### config.mk
export PLATFORM = ihp-sg13g2
export DESIGN_NAME = raw_hits_readout
export DESIGN_NICKNAME = d
export VERILOG_FILES = /design/src/rtl/raw_readout_pkg.sv /design/src/rtl/raw_trig_fifo.sv /design/src/rtl/raw_hits_readout.sv
export SDC_FILE = /design/constraint.sdc
export NUM_CORES = 2
export LEC_CHECK = 0
export BUFFER_PORTS_ARGS = -buffer_cell sg13g2_buf_2
export CORE_MARGIN = 20
export CORE_UTILIZATION = 45
export CTS_CLUSTER_SIZE = 4
export DETAILED_ROUTE_END_ITERATION = 8
export PLACE_DENSITY = 0.78
export SKIP_CTS_REPAIR_TIMING = 1
export SYNTH_ARGS = -nofsm -noshare
export SYNTH_HDL_FRONTEND = slang
export SYNTH_SLANG_ARGS = --single-unit
### constraint.sdc
create_clock -name clk -period 1.5 [get_ports clk]
set_input_delay 0.225 -clock clk [delete_from_list [all_inputs] [get_ports clk]]
set_output_delay 0.225 -clock clk [all_outputs]
set_load 0.005 [all_outputs]
### src/rtl/raw_readout_pkg.sv
// Shared constants and FSM state type for the raw hit readout.
// Imported by raw_trig_fifo and raw_hits_readout.
package raw_readout_pkg;

  localparam int RAW_W           = 672;
  localparam int FRAME_W         = 16;
  localparam int FRAMES_PER_WORD = 42;
  localparam int ADDR_W          = 8;

  typedef enum logic [2:0] {
    ST_IDLE,
    ST_HEADER,
    ST_ADDR,
    ST_LOAD,
    ST_SHIFT
  } state_t;

endpackage

### src/rtl/raw_trig_fifo.sv
// Small FIFO of trigger window start addresses.
// A push while full is dropped; push and pop in one cycle both happen.
module raw_trig_fifo
  import raw_readout_pkg::*;
#(
  parameter int DEPTH = 4
) (
  input  logic              clk,
  input  logic              rst_n,
  input  logic              push,
  input  logic              pop,
  input  logic [ADDR_W-1:0] din,
  output logic [ADDR_W-1:0] dout,
  output logic              full,
  output logic              empty
);

  localparam int AW = $clog2(DEPTH);
  localparam logic [AW-1:0] P_ONE  = 1;
  localparam logic [AW:0]   C_ONE  = 1;
  localparam logic [AW:0]   C_FULL = DEPTH[AW:0];

  logic [ADDR_W-1:0] mem [DEPTH];
  logic [AW-1:0]     wp;
  logic [AW-1:0]     rp;
  logic [AW:0]       cnt;
  logic              do_push;
  logic              do_pop;

  assign do_push = push && !full;
  assign do_pop  = pop && !empty;
  assign full    = (cnt == C_FULL);
  assign empty   = (cnt == '0);
  assign dout    = mem[rp];

  // storage, pointers and occupancy count
  always_ff @(posedge clk or negedge rst_n) begin
    if (!rst_n) begin
      for (int i = 0; i < DEPTH; i++) mem[i] <= '0;
      wp  <= '0;
      rp  <= '0;
      cnt <= '0;
    end else begin
      if (do_push) begin
        mem[wp] <= din;
        wp      <= wp + P_ONE;
      end
      if (do_pop) rp <= rp + P_ONE;
      case ({do_push, do_pop})
        2'b10:   cnt <= cnt + C_ONE;
        2'b01:   cnt <= cnt - C_ONE;
        default: cnt <= cnt;
      endcase
    end
  end

endmodule

### src/rtl/raw_hits_readout.sv
// Raw hit readout: queues L1A windows and streams 672-bit words as 16-bit frames.
// Optional header frame per event when RAW_READOUT_HEADER_EN is defined.
module raw_hits_readout
  import raw_readout_pkg::*;
#(
  parameter int TRIG_DEPTH = 4
) (
  input  logic              clk,
  input  logic              rst_n,
  input  logic              l1a,
  input  logic [7:0]        l1a_delay,
  input  logic [7:0]        wblock,
  input  logic [ADDR_W-1:0] adw,
  output logic [ADDR_W-1:0] adr,
  output logic [ADDR_W-1:0] adb,
  input  logic [RAW_W-1:0]  dr,
  output logic [FRAME_W-1:0] dout,
  output logic              dout_valid,
  input  logic              dout_ready,
  output logic              dout_last,
  output logic              trig_overflow,
  output logic              busy
);

  localparam logic [5:0] LAST_FRAME = 6'(FRAMES_PER_WORD - 1);

  state_t            state;
  state_t            state_nxt;
  logic              pop;
  logic              fifo_full;
  logic              fifo_empty;
  logic [ADDR_W-1:0] fifo_head;
  logic [ADDR_W-1:0] start_now;
  logic [ADDR_W-1:0] cur;
  logic [RAW_W-1:0]  sr;
  logic [5:0]        fcnt;
  logic [8:0]        wcnt;
  logic              word_done;
  logic              evt_done;

  assign start_now = adw - l1a_delay;
  assign word_done = (fcnt == LAST_FRAME);
  assign evt_done  = word_done && (wcnt == {1'b0, wblock});

  raw_trig_fifo #(
    .DEPTH (TRIG_DEPTH)
  ) u_fifo (
    .clk   (clk),
    .rst_n (rst_n),
    .push  (l1a),
    .pop   (pop),
    .din   (start_now),
    .dout  (fifo_head),
    .full  (fifo_full),
    .empty (fifo_empty)
  );

  // state register
  always_ff @(posedge clk or negedge rst_n) begin
    if (!rst_n) state <= ST_IDLE;
    else        state <= state_nxt;
  end

  // next state, fifo pop and frame outputs
  always_comb begin
    state_nxt  = state;
    pop        = 1'b0;
    dout       = '0;
    dout_valid = 1'b0;
    dout_last  = 1'b0;
    unique case (state)
      ST_IDLE: begin
        if (!fifo_empty) begin
          pop = 1'b1;
`ifdef RAW_READOUT_HEADER_EN
          state_nxt = ST_HEADER;
`else
          state_nxt = ST_ADDR;
`endif
        end
      end
`ifdef RAW_READOUT_HEADER_EN
      ST_HEADER: begin
        dout       = {cur, wblock};
        dout_valid = 1'b1;
        if (dout_ready) state_nxt = ST_ADDR;
      end
`endif
      ST_ADDR: state_nxt = ST_LOAD;
      ST_LOAD: state_nxt = ST_SHIFT;
      ST_SHIFT: begin
        dout       = sr[FRAME_W-1:0];
        dout_valid = 1'b1;
        dout_last  = evt_done;
        if (dout_ready && word_done)
          state_nxt = evt_done ? ST_IDLE : ST_ADDR;
      end
      default: state_nxt = ST_IDLE;
    endcase
  end

  // datapath: addresses, shift register, counters, status flags
  always_ff @(posedge clk or negedge rst_n) begin
    if (!rst_n) begin
      adr           <= '0;
      adb           <= '0;
      cur           <= '0;
      sr            <= '0;
      fcnt          <= '0;
      wcnt          <= '0;
      trig_overflow <= 1'b0;
      busy          <= 1'b0;
    end else begin
      trig_overflow <= l1a && fifo_full;
      busy          <= (state != ST_IDLE) || !fifo_empty;
      if (state != ST_IDLE) adb <= cur;
      else if (!fifo_empty) adb <= fifo_head;
      else                  adb <= start_now;
      if (pop) begin
        adr  <= fifo_head;
        cur  <= fifo_head;
        wcnt <= '0;
      end
      if (state == ST_LOAD) begin
        sr   <= dr;
        fcnt <= '0;
      end
      if (state == ST_SHIFT && dout_ready) begin
        sr <= sr >> FRAME_W;
        if (word_done) begin
          if (!evt_done) begin
            adr  <= adr + 8'd1;
            wcnt <= wcnt + 9'd1;
          end
        end else begin
          fcnt <= fcnt + 6'd1;
        end
      end
    end
  end

endmodule

* After elaboration in Yosys (flattened, before gate mapping)
Index checks and enable logic that the tools add are counted.
** Cells by class
- Add/sub/neg operators :: 8
- Magnitude comparators :: 3
- Eq/ne operators :: 10
- Multiplexer cells :: 31
- Bitwise operators :: 2
- Reduce and logical (&&, ||, !) cells :: 16
** Operators with widths (number)
- 2-to-1 mux 672 bit :: 2
- 2-to-1 mux 8 bit :: 9
- 2-to-1 mux 9 bit :: 4
- bitwise mux 32 bit :: 1
- 2-to-1 mux 6 bit :: 3
- binary-select mux 8 bit (select 2 bit) :: 1
- demux 8 bit (select 2 bit) :: 1
- 2-to-1 mux 16 bit :: 1
- one-hot mux 3 bit (4 select lines) :: 1
- adder 9 x 1 -> 9 bit (second input constant) :: 1
- == test 9 x 8 -> 1 bit :: 1
- adder 8 x 1 -> 8 bit (second input constant) :: 1
- subtractor 8 bit :: 1
- logical AND 1 bit :: 7
- adder 6 x 1 -> 6 bit (second input constant) :: 1
- == test 3 x 2 -> 1 bit (second input constant) :: 2
- == test 3 bit (second input constant) :: 2
- == test 6 bit (second input constant) :: 1
- greater-or-equal comparator 3 bit (second input constant) :: 2
- zero test 3 bit :: 2
- 2-to-1 mux 3 bit :: 2
- inverter 2 -> 3 bit :: 2
- one-hot mux 3 bit (2 select lines) :: 1
- adder 2 x 1 -> 2 bit (second input constant) :: 2
- 13 further kinds :: 19
** Storage, ports and cells
- Register bits :: 755
- Input port bits :: 700
- Output and inout port bits :: 36
- Word-level logic and storage cells :: 86

* Longest topological paths before layout
- Depth after elaboration :: 8
- Depth in mapped cells :: 11

* Hierarchy
From an unflattened synthesis, not the netlist that was laid out.
** Second synthesis, totals
- Cells, all modules :: 4112
- Area total of the unflattened synthesis :: 67484.5 um^2
** By module, submodules not included
- raw_hits_readout :: times used 1, cells an instance 3989, area an instance 64200.5 um^2, seq. area each 35076.0 um^2
- raw_trig_fifo :: times used 1, cells an instance 123, area an instance 3284.1 um^2, seq. area each 1910.6 um^2

* Least setup slack after synthesis
Ideal clock, no wire load.
- Path kind :: input-to-reg
- Start :: in adw[0]
- End :: reg u_fifo.mem[30] (netlist bit)
- Library setup time :: 0.128 ns
- Arrival time :: 1.192 ns
- Data required time :: 1.372 ns
- Slack :: 0.180 ns
- Cell stages on the path :: 9
- Path through :: nand2b_2 a221oi_1 nor4_1 or3_1 buf_8 a221oi_1 or4_1 buf_2 o21ai_1
** On the way
- Word-level cells in the longest chain between the ends :: 2
** RTL lines
- start, declared :: line raw_hits_readout.sv:13 : input logic [ADDR_W-1:0] adw,
- subtractor 8 bit :: line raw_hits_readout.sv:41 : assign start_now = adw - l1a_delay;
- bitwise mux 32 bit :: line raw_trig_fifo.sv:45 : mem[wp] <= din;
- end signal, assigned by index :: line raw_trig_fifo.sv:45
- end, declared :: line raw_trig_fifo.sv:23 : logic [ADDR_W-1:0] mem [DEPTH];
No other way between the ends.
A chain may end at the register's enable or synchronous reset.

* Final worst setup path
- Start :: reg state[1]
- End :: reg sr[173]
** On the way
- Word-level cells in the longest chain between the ends :: 3
- Elaborated cells between the ends (all ways) :: 5
** RTL lines
- start, declared :: line raw_hits_readout.sv:27 : state_t state;
- start signal, assigned :: line raw_hits_readout.sv:61 : else state <= state_nxt;
- == test 3 bit :: line raw_hits_readout.sv:128 : if (state == ST_SHIFT && dout_ready) begin
- logical AND 1 bit :: line raw_hits_readout.sv:128
- 2-to-1 mux 672 bit / nonzero test 2 bit (equally long branches)
- end signal, assigned :: line raw_hits_readout.sv:125 : sr <= dr;
- end signal, assigned :: line raw_hits_readout.sv:129 : sr <= sr >> FRAME_W;
- end, declared :: line raw_hits_readout.sv:35 : logic [RAW_W-1:0] sr;
Parallel ways exist; a longest one is shown, timed or not.

==> key figures <==
Status
  – Status: finished with violations
  – Failing checks: max-fanout violations, negative setup slack

Drt
  – Routed length per placed instance: about 36 um
  – Metal3 WL: 86.6 mm
  – DR WL Metal4: 22.3 mm
  – WL final: 215 mm
  – First DRT Iteration DRCs: around 3,500
  – Pre-antenna DRT Iters: 5
  – Post-route ant nets: 0
  – Detailed-route DRC error count: 0
  – Metal2 Routed Length: ~110 mm
  – Routed vias/inst: a little under 7
  – Vias: between 30,000 and 40,000

Global route
  – Initial antenna violation count: 0
  – Vias in the first global route: around 35,000
  – Maximum number of pins on one net before global-route repair: 17
  – Global Route Usage Sum: approximately 12%
  – Grt total ovfl: 0
  – First-pass GRT wire length: 263 mm

Clock network
  – Later-pin clock latency in the skew report: approximately 430 ps
  – # clock sinks: between 700 and 800
  – Clock Tree Root: buf_16
  – Max clock buf depth: 4
  – Clock transition at the registers of the reported paths: ~20 ps
  – # H-tree levels: 5
  – CTS tree: built
  – Num CTS Buffers: between 200 and 250

Die
  – Core area: about 150,000 um2
  – IO Pins: 736
  – Starting Density: between 40% and 50%
  – Overall die width: between 400 and 500 um
  – Die height: around 430 um
  – Die area: 181,000 um2
  – Tap cells: 0
  – Rows: slightly above 100

Place
  – Port bufs: around 740
  – Placer Congestion: 0.653
  – Placed Area: 77,500 um2
  – DP Worst Slack: -103 ps
  – Post-DP HPWL: 142 mm

Worst hold path
  – Hold Path End: sr[669]$_DFFE_PN0P_
  – HP Start: dr[669]
  – Hold crit path type: input pin to flop
  – Hold depth: 3

Power and ir drop
  – Max rail drop VDD: 29.8 mV
  – Logic gate share of total power: approximately a fifth
  – Clock Power Share: 33.9%
  – Pwr Density: around 990 nW/um2
  – Leak Pwr: about 4200 nW
  – Switching share of power: between 20 and 25%
  – Internal power: roughly 72 mW
  – Net switching power: between 20 and 25 mW
  – Sequential share of power: between 40% and 50%

Synth
  – Seq/Total Area, Yosys: 55.3%
  – Synth area leader: dfrbpq_1
  – Cells after Synth: a little over 4,000
  – Synth Warn #: 1
  – Avg Cell Area, Syn: about 16 um2
  – Post-synthesis register bit count: between 700 and 800
  – Synth top area cells: dfrbpq_1, o21ai_1, a21oi_1, and2_1, nand2_1
  – Synthesized area: ~67,000 um2
  – Syn Nets: around 4,800
  – Synth cell types: 37
  – Yosys top cell area share: between 50% and 60%
  – Main synth FF type: dfrbpq_1

Final layout
  – Multi-input gate area in the final layout: around 27,000 um2
  – Diode count: 0
  – Commonest non-fill, non-tap cell in the layout: buf_2
  – Share of cells above drive strength 1: around 21%
  – Final net count: 6,644
  – Final Util: roughly 65%
  – Sequential cell area: about 37,000 um2
  – Fillers: 6,299
  – Post-route design area: around 96,000 um2
  – Area Overhead vs Synth: 43.1%
  – Most frequent cells in the layout: buf_2, dfrbpq_1, nand2_1

Worst setup path
  – Worst Path Required: between 1500 and 2000 ps
  – Critical path class: flop to flop
  – CP arrival: about 1800 ps
  – Critical Path Start Type: flop
  – Critical R2R Launch: state[1]$_DFFE_PN0P_
  – Worst R2R End: sr[173]$_DFFE_PN0P_
  – Critical Path End Type: flop
  – Cell count of the worst reg-to-reg path: 10
  – Critical Path Fanout Max: 8
  – Flop2flop setup slack: -30 ps

Timing
  – Final worst slack: -27.6 ps
  – RSZ-0062 raised after global routing: true
  – Final Max Slew Viols: 0
  – Setup violators final: 2
  – Fmax: ~650 MHz
  – Max-fanout violation count: 1
  – Fin. Hold Viols: 0
  – Setup TNS: -41.9 ps
  – Period utilization: 102%
  – Slew @ Worst Pin: about 360 ps
  – Hold Slack: about 56 ps
  – Slew Limit Headroom: 85.6%
  – Setup Skew: 44.8 ps
  – Final min period: approximately 1500 ps

Flow run
  – Max Cap Viol: 0
synth_stat cells (all sizes together) (4+ instances only):
| cell type | instances |
|---|---|
| nand4 | 4 |
| nor4 | 4 |
| a21oi | 701 |
| nor2 | 22 |
| nand3 | 17 |
| nand2b | 17 |
| a21o | 12 |
| dfrbpq | 755 |
| nor3 | 10 |
| xor2 | 4 |
| and2 | 684 |
| nand3b | 6 |
| mux4 | 8 |
| mux2 | 4 |
| xnor2 | 22 |
| o21ai | 725 |
| inv | 17 |
| buf | 358 |
| nand2 | 753 |
| a221oi | 5 |
| or2 | 4 |
| nor2b | 5 |
| and3 | 4 |
worst max-delay path by stage:
stage | start | end | slack, ps | cells past startpoint
after floorplan | adw[0] | u_fifo.mem[30]$_DFFE_PN0P_ | 180 | 9
after global placement | adw[0] | u_fifo.mem[7]$_DFFE_PN0P_ | -8 | 8
after detailed placement | state[0]$_DFFE_PN0P_ | sr[609]$_DFFE_PN0P_ | -100 | 9
after CTS | wcnt[2]$_DFF_PN0_ | dout_last | -260 | 6
after global routing | wcnt[4]$_DFF_PN0_ | dout_last | -140 | 6
final | state[1]$_DFFE_PN0P_ | sr[173]$_DFFE_PN0P_ | -30 | 10
critical path, stage by stage, from the launching register on:
cell and delay [ps]:
dfrbpq_1 210, inv_2 60, nor2_2 80, and2_2 140, buf_4 140, buf_8 100, buf_1 150, buf_1 190
and2_1 170, a21oi_1 60, o21ai_1 100
power groups by stage:
| stage | combinational, mW | sequential (mW) | clock [mW] |
|---|---|---|---|
| detailed placement | 16.7 | 43.4 | 0 |
| floorplan | 11.4 | 41.9 | 0 |
| finish | 18.9 | 43.6 | 32.0 |
| CTS | 17.1 | 43.4 | 31.7 |
| global route | 20.5 | 44.2 | 32.8 |
| global placement | 16.1 | 43.3 | 0 |
final cells by class:
cell class / instances / area share [%]
Timing Repair Buffer: 1913 / 21.9
Clock inverter: 1 / 0.00569
Sequential cell: 755 / 38.7
Clock buffer: 241 / 11.4
Inverter: 17 / 0.104
Multi-Input combinational cell: 3019 / 27.8
cell families (layout without fill, tap and decap cells):
family	count (synthesis)	after routing	synth area share (%)
simple gates	1536	1536	19.0
compound gates	1445	1445	19.7
flops	755	755	55.3
buf+inv	375	2172	4.86
xor+xnor	26	26	0.565
mux	12	12	0.565
registers in the layout (all words and copies together), names as in the netlist, 2 cells and up:
signal and flops:
cur 8, wcnt 9, u_fifo.rp 2, u_fifo.wp 2, sr 672, u_fifo.mem 32, state 3, fcnt 6
adr 8, adb 8, u_fifo.cnt 3
metal layers:
| layer | part of all wire (%) | GRT usage (%) | vias to the layer above |
|---|---|---|---|
| Metal1 | - | - | 18200 |
| Metal2 | 49 | 29.8 | 19000 |
| Metal4 | 10 | 0.245 | 51 |
| Metal5 | 0.31 | 0 | - |
| Metal3 | 40 | 20.3 | 2717 |
through the flow:
stage	total power, mW	cells
final	94.5	5946
after global routing	97.5	5946
after CTS	92.1	5505
after detailed placement	60.2	5263
after global placement	59.4	5254
after floorplan	53.2	4149
(Power assumes the default switching activity.)
